[src/rtl/barrido_entradas_pkg.sv]
// rtl/barrido_entradas_pkg.sv - shared constants for the input-sweep sequencer
// Purpose: FSM state encoding, signature width/polynomial and the
//          one-step signature update used by the signature register.
package barrido_entradas_pkg;

    localparam logic [1:0] ST_IDLE   = 2'd0;
    localparam logic [1:0] ST_SETTLE = 2'd1;
    localparam logic [1:0] ST_SAMPLE = 2'd2;
    localparam logic [1:0] ST_DONE   = 2'd3;

    localparam int              SIG_W    = 16;
    localparam logic [SIG_W-1:0] SIG_POLY = 16'h1021;

    // Shift left, fold the polynomial back in when the MSB falls out,
    // then mix in the (already zero-extended) response word.
    function automatic logic [SIG_W-1:0] sig_step(input logic [SIG_W-1:0] sig,
                                                  input logic [SIG_W-1:0] data);
        return {sig[SIG_W-2:0], 1'b0} ^ (sig[SIG_W-1] ? SIG_POLY : '0) ^ data;
    endfunction

endpackage

[src/rtl/firma_crc16.sv]
// rtl/firma_crc16.sv - 16-bit response signature register
// Purpose: accumulates sampled responses into a running signature.
// Ports:
//   clk, reset   clock and synchronous active-high reset
//   clr_i        clear signature to 0 (wins over en_i)
//   en_i         fold data_i into the signature this edge
//   data_i [M]   response word, zero-extended to 16 bits
//   sig_o [16]   current signature
module firma_crc16
    import barrido_entradas_pkg::*;
#(
    parameter int M = 1
) (
    input  logic             clk,
    input  logic             reset,
    input  logic             clr_i,
    input  logic             en_i,
    input  logic [M-1:0]     data_i,
    output logic [SIG_W-1:0] sig_o
);

    logic [SIG_W-1:0] sig_q;
    logic [SIG_W-1:0] sig_d;

    always_comb begin
        sig_d = sig_q;
        if (clr_i) begin
            sig_d = '0;
        end else if (en_i) begin
            sig_d = sig_step(sig_q, SIG_W'(data_i));
        end
    end

    always_ff @(posedge clk) begin
        if (reset) begin
            sig_q <= '0;
        end else begin
            sig_q <= sig_d;
        end
    end

    assign sig_o = sig_q;

endmodule

[src/rtl/barrido_entradas.sv]
// rtl/barrido_entradas.sv - exhaustive input sweep sequencer with signature
// Purpose: drives every K-bit vector 0..2^K-1 into a combinational unit,
//          waits SETTLE un-held cycles, samples y_in, strobes it out and
//          folds it into a 16-bit signature.
// Ports:
//   clk, reset          clock, synchronous active-high reset
//   start, abort, hold  control: begin sweep / return to idle / freeze settle
//   y_in [M]            response of the unit under test
//   x_out [K]           vector currently driven
//   sample_valid        one-cycle strobe qualifying sample_idx / sample_y
//   sample_idx [K]      vector index of the strobed sample
//   sample_y [M]        captured response
//   busy, done          sweep in progress / sweep complete
//   signature [16]      running response signature
module barrido_entradas
    import barrido_entradas_pkg::*;
#(
    parameter int K      = 1,
    parameter int M      = 1,
    parameter int SETTLE = 2
) (
    input  logic         clk,
    input  logic         reset,
    input  logic         start,
    input  logic         abort,
    input  logic         hold,
    input  logic [M-1:0] y_in,
    output logic [K-1:0] x_out,
    output logic         sample_valid,
    output logic [K-1:0] sample_idx,
    output logic [M-1:0] sample_y,
    output logic         busy,
    output logic         done,
    output logic [15:0]  signature
);

    localparam int              CW       = (SETTLE > 1) ? $clog2(SETTLE) : 1;
    localparam logic [CW-1:0]   CNT_LAST = CW'(SETTLE - 1);
    localparam logic [K-1:0]    X_LAST   = '1;

    logic [1:0]    state_q, state_d;
    logic [CW-1:0] cnt_q,   cnt_d;
    logic [K-1:0]  x_q,     x_d;
    logic [K-1:0]  idx_q,   idx_d;
    logic [M-1:0]  y_q,     y_d;
    logic          sv_q,    sv_d;
    logic          sig_clr;
    logic          sig_en;

    always_comb begin
        state_d = state_q;
        cnt_d   = cnt_q;
        x_d     = x_q;
        idx_d   = idx_q;
        y_d     = y_q;
        sv_d    = 1'b0;
        sig_clr = 1'b0;
        sig_en  = 1'b0;
        // abort wins over everything except reset; an in-flight SAMPLE is
        // dropped, so no strobe and no signature update for that vector.
        if (abort) begin
            state_d = ST_IDLE;
            cnt_d   = '0;
            x_d     = '0;
            sig_clr = 1'b1;
        end else begin
            case (state_q)
                ST_IDLE: begin
                    cnt_d   = '0;
                    x_d     = '0;
                    sig_clr = 1'b1;
                    if (start) begin
                        state_d = ST_SETTLE;
                    end
                end
                ST_SETTLE: begin
                    if (!hold) begin
                        if (cnt_q == CNT_LAST) begin
                            cnt_d   = '0;
                            state_d = ST_SAMPLE;
                        end else begin
                            cnt_d = cnt_q + 1'b1;
                        end
                    end
                end
                ST_SAMPLE: begin
                    idx_d  = x_q;
                    y_d    = y_in;
                    sv_d   = 1'b1;
                    sig_en = 1'b1;
                    if (x_q == X_LAST) begin
                        state_d = ST_DONE;
                    end else begin
                        x_d     = x_q + 1'b1;
                        state_d = ST_SETTLE;
                    end
                end
                ST_DONE: begin
                    if (start) begin
                        x_d     = '0;
                        cnt_d   = '0;
                        sig_clr = 1'b1;
                        state_d = ST_SETTLE;
                    end
                end
                default: state_d = ST_IDLE;
            endcase
        end
    end

    always_ff @(posedge clk) begin
        if (reset) begin
            state_q <= ST_IDLE;
            cnt_q   <= '0;
            x_q     <= '0;
            idx_q   <= '0;
            y_q     <= '0;
            sv_q    <= 1'b0;
        end else begin
            state_q <= state_d;
            cnt_q   <= cnt_d;
            x_q     <= x_d;
            idx_q   <= idx_d;
            y_q     <= y_d;
            sv_q    <= sv_d;
        end
    end

    firma_crc16 #(.M(M)) u_firma (
        .clk    (clk),
        .reset  (reset),
        .clr_i  (sig_clr),
        .en_i   (sig_en),
        .data_i (y_in),
        .sig_o  (signature)
    );

    assign x_out        = x_q;
    assign sample_valid = sv_q;
    assign sample_idx   = idx_q;
    assign sample_y     = y_q;
    assign busy         = (state_q == ST_SETTLE) || (state_q == ST_SAMPLE);
    assign done         = (state_q == ST_DONE);

endmodule

[config.mk]
export PLATFORM = ihp-sg13g2
export DESIGN_NAME = barrido_entradas
export DESIGN_NICKNAME = d
export VERILOG_FILES = /design/src/rtl/barrido_entradas_pkg.sv /design/src/rtl/firma_crc16.sv /design/src/rtl/barrido_entradas.sv
export SDC_FILE = /design/constraint.sdc
export NUM_CORES = 1
export LEC_CHECK = 0
export BUFFER_PORTS_ARGS = -buffer_cell sg13g2_buf_2
export CAP_MARGIN = 10
export CORE_MARGIN = 25
export CORE_UTILIZATION = 40
export DETAILED_ROUTE_END_ITERATION = 10
export PLACE_DENSITY_LB_ADDON = 0.2
export SLEW_MARGIN = 5
export SYNTH_ARGS = -nofsm -noshare
export SYNTH_HDL_FRONTEND = slang
export SYNTH_SLANG_ARGS = --single-unit
[constraint.sdc]
create_clock -name clk -period 1 [get_ports clk]
set_input_delay 0.15 -clock clk [delete_from_list [all_inputs] [get_ports clk]]
set_output_delay 0.15 -clock clk [all_outputs]
set_load 0.02 [all_outputs]
==> results of run 1 <==
[sequential cells by signal (all words and copies together) (netlist names)]
signal,flops
cnt_q,1
sample_idx,1
sample_y,1
u_firma.sig_o,16
sample_valid,1
x_out,1
state_q,2
[metrics by stage]
stage | util [%] | std cells | hold WS, ns
after CTS | 48.8 | 182 | 0.0845
after detailed placement | 47.3 | 176 | 0.289
after global routing | 49.4 | 183 | 0.0831
final | 49.4 | 183 | 0.0932
after global placement | 47.3 | 176 | 0.292
after floorplan | - | 145 | 0.203
[worst max-delay path by stage]
stage / startpoint / cells after the start / endpoint
3_5_place_dp: abort / 5 / u_firma.sig_o[8]
6_report: state_q[1] / 4 / done
4_1_cts: state_q[1] / 4 / done
3_3_place_gp: state_q[1] / 4 / u_firma.sig_o[9]
5_1_grt: state_q[1] / 4 / done
2_1_floorplan: state_q[1] / 6 / sample_idx
[final cells by class]
| cell class | instances | area share [%] |
|---|---|---|
| Clock inverter | 1 | 0.206 |
| Multi-Input combinational cell | 84 | 32.1 |
| Tie cell | 23 | 6.32 |
| Timing Repair Buffer | 44 | 15.3 |
| Clock buffer | 5 | 2.75 |
| Sequential cell | 23 | 42.7 |
| Inverter | 3 | 0.619 |
[cells by family (layout without fill, tap and decap cells)]
kind of cell | Yosys count | in the layout | synth area share, %
AND/OR/NAND/NOR | 36 | 36 | 17.4
XOR/XNOR | 4 | 4 | 2.58
buffers and inverters | 15 | 53 | 11.8
flip-flops | 23 | 23 | 50.2
other | 1 | 23 | 0.323
AO/OA/AOI/OAI | 44 | 44 | 17.8
[per-layer routing]
layer   global-route usage (%)  up-vias
Metal1                       -      543
Metal2                    9.46      443
Metal3                    5.65       20
Metal4                       0        0
Metal5                       0        -
[timing repair]
action                                  4_1_cts  5_1_grt
pin swaps                                     0        0
resized for setup                             1        4
endpoints found under the setup margin        2        4
setup buffers                                 0        1
[Yosys cell counts]
cell | count | area (sq um)
nand3_1 | 3 | 27.2
nand3b_1 | 18 | 229
buf_2 | 2 | 18.1
dfrbpq_1 | 23 | 1130
xor2_1 | 4 | 58.1
a21oi_1 | 25 | 227
or2_2 | 1 | 10.9
inv_1 | 3 | 16.3
nor2b_1 | 1 | 9.07
nand2b_1 | 5 | 45.4
or2_1 | 1 | 9.07
o21ai_1 | 19 | 172
nor2b_2 | 1 | 12.7
buf_4 | 3 | 43.5
nor2_1 | 3 | 21.8
buf_16 | 1 | 45.4
nand2_1 | 2 | 14.5
nand4_1 | 1 | 10.9
tiehi | 1 | 7.26
buf_8 | 6 | 142
[critical path, cell delays in order (launching register included)]
cell,delay [ns]
dfrbpq_1,0.24
buf_8,0.11
inv_1,0.07
nor2_1,0.07
buf_2,0.11
[cells in the final DEF (no fill, tap or decap), types with 2 or more instances in the layout]
cell type  instances
tiehi             23
o21ai_1           19
nand3b_1          18
nand2b_1           5
nand2_1            2
dfrbpq_1          22
a21oi_1           25
nand3_1            3
nor2_1             3
buf_2             33
xor2_1             4
buf_1              9
inv_1              4
buf_4              6
[power groups by stage]
stage / clock (uW) / sequential (uW) / combinational, uW
3_5_place_dp: 0 / 1270 / 82.5
5_1_grt: 444 / 1250 / 96.9
6_report: 384 / 1250 / 87.0
4_1_cts: 396 / 1250 / 83.2
3_3_place_gp: 0 / 1270 / 81.0
2_1_floorplan: 0 / 1270 / 77.0
==> flow_summary.toml, run 1 <==
[outcome]
outcome = "finished clean"

[global_route]
grt_max_degree = 9
grt-ovfl-total = 0
antenna_found_initial = 0
grt_use_total_pct = 3.67
grt_pass1_vias = 1004
grt_pass1_wl_um = 6240

[yosys]
ys_types = 20
syn_area_sq_um = 2250
syn_inst = 123
synth-seq-cells = 23
ys_seq_area_share_pct = 50.2
syn_avg_cell_area_sq_um = 18.3
yosysWarnings = 1

[clocking]
holdBufCountCts = 0
clk_latency_ns = 0.19
cts.sinks = 23
clk_pin_slew_worst_paths_ns = 0.04
clock_path_buffers = 2
cts_buffers = 5
tritoncts = "built"
cts_htree_levels = 2
cts-root-buf = "buf_4"

[worst_hold_path]
worstHoldEndpoint = "sample_y"
min_path_type = "in2reg"
hold_start = "reset"
hold-path-cell-count = 2

[sta]
setup-tns-final_ns = 0
worstMarginPinSlew_ns = 0.134
maxSlewHeadroom_pct = 94.7
drv_fanout = 0
final_max_slew_viol_count = 0
min_period_over_period_pct = 93.1
rsz0062_at_grt = "false"
fin_ws_ns = 0.0690
hold_viol_final = 0
final-setup-viol-count = 0
fin_worst_skew_ns = 0.00322
timing.fmax_mhz = 1070
period_needed_ns = 0.931

[final_layout]
nFillCells = 323
syn_to_final_growth_pct = 17.5
design_area_sq_um = 2640
num_antenna_cells = 0
multi_input_area_sq_um = 847
drive_above_1_share_pct = 23.5
register_area_sq_um = 1130
finalNetCount = 190

[routing]
viasPerCell = 5.50
top_layer_used = "Metal4"
num_vias = 1006
postRouteAntennaNets = 0
wl_metal4_um = 111
drt_iter0_markers = 81
wl_metal2_um = 2130
route.detailed.wl_per_inst_um = 21.8
routed-wl-metal3_um = 1740
totalWireLength_um = 3990
firstDrtPassIters = 4
drc = 0

[power_and_ir_drop]
pwr-share-comb_pct = 5.1
power.switching_uw = 249
ir_drop_mv = 4.84
swShare_pct = 14.5
clkPwrFrac_pct = 22.3
p_leak_uw = 0.178
powerDensity_nw_per_um2 = 652
pwr-share-seq_pct = 72.7
internal_power_uw = 1470
power_uw = 1720

[place]
io_buffers = 27
dp.final_hpwl_um = 3200
gp_congestion = 0.496
place_ws_ns = 0.0908
postPlaceCellArea_sq_um = 2530

[setup_path]
reg2regPathDepth = 4
reg2reg_from = "state_q[1]"
criticalPathCategory = "reg2out"
end_kind = "output port"
reg2reg_slack_ns = 0.13
arrival_ns = 0.78
cp.required_ns = 0.85
crit_path_max_fanout = 5
rr_endpoint = "u_firma.sig_o[5]"
cp-start-kind = "flop"

[floorplanning]
row_count = 19
start_util_pct = 42.0
die_x_um = 125
die_h_um = 125
dieArea_sq_um = 15600
pin_count = 28
tap_cells = 0
core-area_sq_um = 5340

[flow_run]
drv_cap = 0
No activity file was read; power rests on OpenSTA's default activity.
==> run 2: changes to the inputs <==
Settings changed: ABC_AREA set to 1.
==> flow_summary.toml, run 2 <==
[floorplanning]
die_x_um = 122
die_h_um = 122
dieArea_sq_um = 14900
start_util_pct = 42.7
tap_cells = 0
core-area_sq_um = 4870
row_count = 18
pin_count = 28

[sta]
min_period_over_period_pct = 94.7
maxSlewHeadroom_pct = 94.0
final-setup-viol-count = 0
rsz0062_at_grt = "true"
period_needed_ns = 0.947
final_max_slew_viol_count = 0
worstMarginPinSlew_ns = 0.151
setup-tns-final_ns = 0
timing.fmax_mhz = 1060
fin_worst_skew_ns = 0.00242
drv_fanout = 0
hold_viol_final = 0

[final_layout]
register_area_sq_um = 1130
num_antenna_cells = 0
largest_reg_flops = 16
nFillCells = 296
final_cell_mix = "buf_2 (32), dfrbpq_1 (23), tiehi (23)"
multi_input_area_sq_um = 802
finalNetCount = 190
design_area_sq_um = 2590
syn_to_final_growth_pct = 24.5
fin_util_pct = 53.1
drive_above_1_share_pct = 37.7
mostFrequentLayoutCell = "buf_2"

[place]
gp_congestion = 0.465
postPlaceCellArea_sq_um = 2470
dp.final_hpwl_um = 3000
io_buffers = 27

[yosys]
ys_seq_area_share_pct = 54.2
synth_top_area_share_pct = 54.2
yosysMostFrequentCell = "dfrbpq_1"
syn_avg_cell_area_sq_um = 17.3
yosys-mux-area-fraction_pct = 0
syn_area_sq_um = 2080
synth_xor_xnor_area_share_pct = 2.10
yosysWarnings = 1
syn_inst = 120
synth_ff_type = "dfrbpq_1"
synth_comb_area_leader = "simple AND/OR/NAND/NOR gates"
synth_compound_area_share_pct = 15.0
synth-seq-cells = 23
synth_top_area_cell = "dfrbpq_1"
synth-simple-area-share_pct = 21.5
ys_types = 19
synth.area.top_cells = "dfrbpq_1 (54%), nand2_2 (10%), a21oi_2 (7.0%), nand2_1 (5.2%), a21oi_1 (5.2%)"
synthTopCellsByCount = "dfrbpq_1 (23), nand2_2 (19), nand2_1 (15)"

[global_route]
grt-ovfl-total = 0
grt_use_total_pct = 3.82
grt_pass1_vias = 922
grt_pass1_wl_um = 5900
grt_max_degree = 9
antenna_found_initial = 0

[clocking]
holdBufCountCts = 0
cts_buffers = 5
cts_htree_levels = 2
cts.sinks = 23
clock_path_buffers = 2
clk_latency_ns = 0.19
cts-root-buf = "buf_4"
clk_pin_slew_worst_paths_ns = 0.05
tritoncts = "built"

[routing]
route.detailed.wl_per_inst_um = 20.5
num_vias = 884
drt_iter0_markers = 59
totalWireLength_um = 3760
viasPerCell = 4.83
drc = 0
postRouteAntennaNets = 0
firstDrtPassIters = 3

[power_and_ir_drop]
ir_drop_mv = 5.57
p_leak_uw = 0.149
powerDensity_nw_per_um2 = 658

[setup_path]
end_kind = "flop"
arrival_ns = 1.01
criticalPathCategory = "reg2reg"
rr_endpoint = "u_firma.sig_o[9]"
cp-start-kind = "flop"
cp.required_ns = 1.06
reg2reg_from = "state_q[0]"
reg2regPathDepth = 6
crit_path_max_fanout = 8
reg2reg_slack_ns = 0.05

[outcome]
outcome = "finished clean"

[worst_hold_path]
min_path_type = "in2reg"
worstHoldEndpoint = "sample_y"
hold_start = "y_in"
hold-path-cell-count = 3

[flow_run]
drv_cap = 0
[run 2: changes by cell type after synthesis, moves of 3 or more]
cell | before | now
a21oi_1 | 25 | 12
a21oi_2 | 0 | 10
buf_8 | 6 | 2
inv_1 | 3 | 9
nand2_1 | 2 | 15
nand2_2 | 0 | 19
nand2b_1 | 5 | 1
nand3b_1 | 18 | 0
nor2_1 | 3 | 9
o21ai_1 | 19 | 5
xnor2_1 | 0 | 3
xor2_1 | 4 | 0
[run 2: how the worst max path moves through the flow]
| stage | slack (ns) | start | endpoint | depth (start not counted) |
|---|---|---|---|---|
| 3_3_place_gp | 0.07 | state_q[0] | sample_y | 6 |
| 4_1_cts | 0.01 | state_q[1] | u_firma.sig_o[9] | 5 |
| 5_1_grt | -0.03 | state_q[1] | u_firma.sig_o[9] | 5 |
| 6_report | 0.05 | state_q[0] | u_firma.sig_o[9] | 6 |
| 2_1_floorplan | 0.14 | state_q[0] | u_firma.sig_o[15] | 7 |
| 3_5_place_dp | 0.02 | state_q[1] | u_firma.sig_o[9] | 5 |
[run 2: per-layer routing]
| layer | wire (um) | global-route usage [%] | up-vias |
|---|---|---|---|
| Metal4 | 10 | 0 | 0 |
| Metal5 | 0 | 0 | - |
| Metal1 | - | - | 507 |
| Metal2 | 2230 | 10.4 | 373 |
| Metal3 | 1520 | 5.46 | 4 |
[run 2: stage by stage]
stage | setup WS (ns) | instances | total power, uW | hold WS, ns
floorplan | 0.141 | 142 | 1310 | 0.248
global placement | 0.0660 | 173 | 1320 | 0.286
detailed placement | 0.0184 | 173 | 1320 | 0.285
CTS | 0.0104 | 179 | 1710 | 0.131
global route | -0.0269 | 183 | 1760 | 0.142
finish | 0.0531 | 183 | 1700 | 0.135
[run 2: critical path, cell delays in order, from the launching register on]
cell      delay [ns]
dfrbpq_1        0.23
inv_4           0.05
nand2_2         0.07
nor2_2          0.14
buf_2           0.17
nand2_1         0.07
a21oi_1         0.09
[run 2: cell type report]
type                       count  share of cell area, %
multi-input combinational     81                   31.0
tie                           23                   6.46
clock buffer                   5                   2.81
sequential                    23                   43.6
clock inverter                 1                  0.211
timing repair buffer          39                   13.2
inverter                      11                   2.74
[run 2: logic make-up after synthesis]
| group | after synthesis |
|---|---|
| and+or+nand+nor | 50 |
| AOI/OAI and AO/OA | 28 |
| DFF | 23 |
| buffers and inverters | 15 |
| xor gates and xnor gates | 3 |
| other | 1 |
[run 2: what timing repair did]
| item | in CTS | in global routing |
|---|---|---|
| resized for setup | 0 | 3 |
| setup endpoints to repair | 0 | 18 |
| setup buffers | 0 | 4 |
[run 2: power breakdown]
group          internal, uW  switching, uW
Combinational          18.3           40.1
Clock                   187            205
Sequential             1250           3.87
Total                  1450            249
==> run 3: changes to the inputs <==
Settings changed: CELL_PAD_IN_SITES_DETAIL_PLACEMENT set to 0, CELL_PAD_IN_SITES_GLOBAL_PLACEMENT set to 2, CORE_UTILIZATION 40 to 35.
==> flow_summary.toml, run 3 (synthesized netlist as in run 2, its figures left out) <==
[outcome]
outcome = "finished clean"

[floorplanning]
die_h_um = 127
start_util_pct = 37.9
tap_cells = 0
core-area_sq_um = 5480
pin_count = 28
die_x_um = 127
dieArea_sq_um = 16100
row_count = 19

[sta]
hold_viol_final = 0
period_needed_ns = 0.907
timing.fmax_mhz = 1100
fin_ws_ns = 0.0929
fin_worst_skew_ns = 0.000752
rsz0062_at_grt = "false"
final-setup-viol-count = 0
drv_fanout = 0
setup-tns-final_ns = 0
final_max_slew_viol_count = 0
worstMarginPinSlew_ns = 0.164
maxSlewHeadroom_pct = 93.4
min_period_over_period_pct = 90.7

[setup_path]
critPathLaunch = "state_q[0]"
cp-start-kind = "flop"
reg2regPathDepth = 6
arrival_ns = 0.98
reg2reg_from = "state_q[0]"
cp-endpoint = "sample_y"
crit_cells = 6
crit_path_cell_trace = "inv_4 > nand2_2 > nor2_2 > buf_1 > o21ai_1 > a21oi_1"
crit_slowest_cell = "dfrbpq_2"
cp.required_ns = 1.07
rr_endpoint = "sample_y"
end_kind = "flop"
reg2reg_slack_ns = 0.09
critPathBufInv = 2
crit_path_max_incr_delay_ns = 0.22
criticalPathCategory = "reg2reg"
crit_family = "flip-flops"
crit_path_max_fanout = 5

[final_layout]
num_antenna_cells = 0
final_cell_mix = "buf_2 (33), tiehi (23), dfrbpq_1 (21)"
multi_input_area_sq_um = 802
mostFrequentLayoutCell = "buf_2"
finalNetCount = 186
syn_to_final_growth_pct = 24.1
drive_above_1_share_pct = 40.8
fin_util_pct = 47.0
largest_reg_flops = 16
design_area_sq_um = 2580
register_area_sq_um = 1130
nFillCells = 363

[routing]
drt_iter0_markers = 32
route.detailed.wl_per_inst_um = 21.3
num_vias = 878
drc = 0
totalWireLength_um = 3810
viasPerCell = 4.91
firstDrtPassIters = 3
wl_metal2_um = 2200
routed-wl-metal3_um = 1600
wl_metal4_um = 10
postRouteAntennaNets = 0

[global_route]
grt_pass1_wl_um = 5940
grt_util_metal3_pct = 5.24
grt_pass1_vias = 947
use_metal2_pct = 8.85
grt_max_degree = 9
antenna_found_initial = 0
use_metal4_pct = 0
grt_use_total_pct = 3.42
grt-ovfl-total = 0
top_usage_layer = "Metal2"

[worst_hold_path]
min_path_type = "in2reg"

[flow_run]
drv_cap = 0

[clocking]
clock_path_buffers = 2
clk_latency_ns = 0.19
cts_htree_levels = 2
holdBufCountCts = 0
cts_buffers = 5
cts_setup_buffers = 0
cts-root-buf = "buf_4"
cts.sinks = 23
tritoncts = "built"
clk_pin_slew_worst_paths_ns = 0.05
cts-resized-gates = 0

[place]
postPlaceCellArea_sq_um = 2490
io_buffers = 27
dp.final_hpwl_um = 3070
gp_congestion = 0.494
place_ws_ns = 0.0378

[power_and_ir_drop]
powerDensity_nw_per_um2 = 661
p_leak_uw = 0.185
ir_drop_mv = 4.78
run 3: report_power, final:
part	switching, uW	internal (uW)
clock	205	188
sequential	3.91	1250
combinational	40.5	18.6
total	250	1450
run 3: metrics by stage:
step | instances | power (uW) | hold slack (ns)
after global routing | 179 | 1770 | 0.121
after global placement | 173 | 1320 | 0.283
after floorplan | 142 | 1310 | 0.248
final | 179 | 1700 | 0.133
after detailed placement | 173 | 1330 | 0.298
after CTS | 179 | 1710 | 0.129
run 3: worst min-delay path by stage:
stage | startpoint | endpoint | slack, ns | cells after the start
after CTS | y_in | sample_y | 0.13 | 3
after global placement | sample_idx | sample_idx | 0.28 | 2
final | y_in | sample_y | 0.13 | 3
after floorplan | y_in | sample_y | 0.25 | 2
after detailed placement | sample_idx | sample_idx | 0.30 | 2
after global routing | y_in | sample_y | 0.12 | 3
run 3: tightest hold or removal path, stage by stage:
cell and delay [ns]:
buf_2 0.06, inv_1 0.03, a21oi_1 0.05
run 3: layer usage:
layer / up-vias / part of all wire (%)
Metal5: - / 0
Metal4: 0 / 0.26
Metal3: 3 / 42
Metal2: 375 / 58
Metal1: 500 / -
run 3: cell type report:
cell class / count / area share [%]
inverters: 11 / 2.74
flip-flops and latches: 23 / 43.8
clock buffers: 5 / 2.81
clock inverters: 1 / 0.211
tie cells: 23 / 6.47
multi-input cells: 81 / 31.1
repair buffers: 35 / 12.8
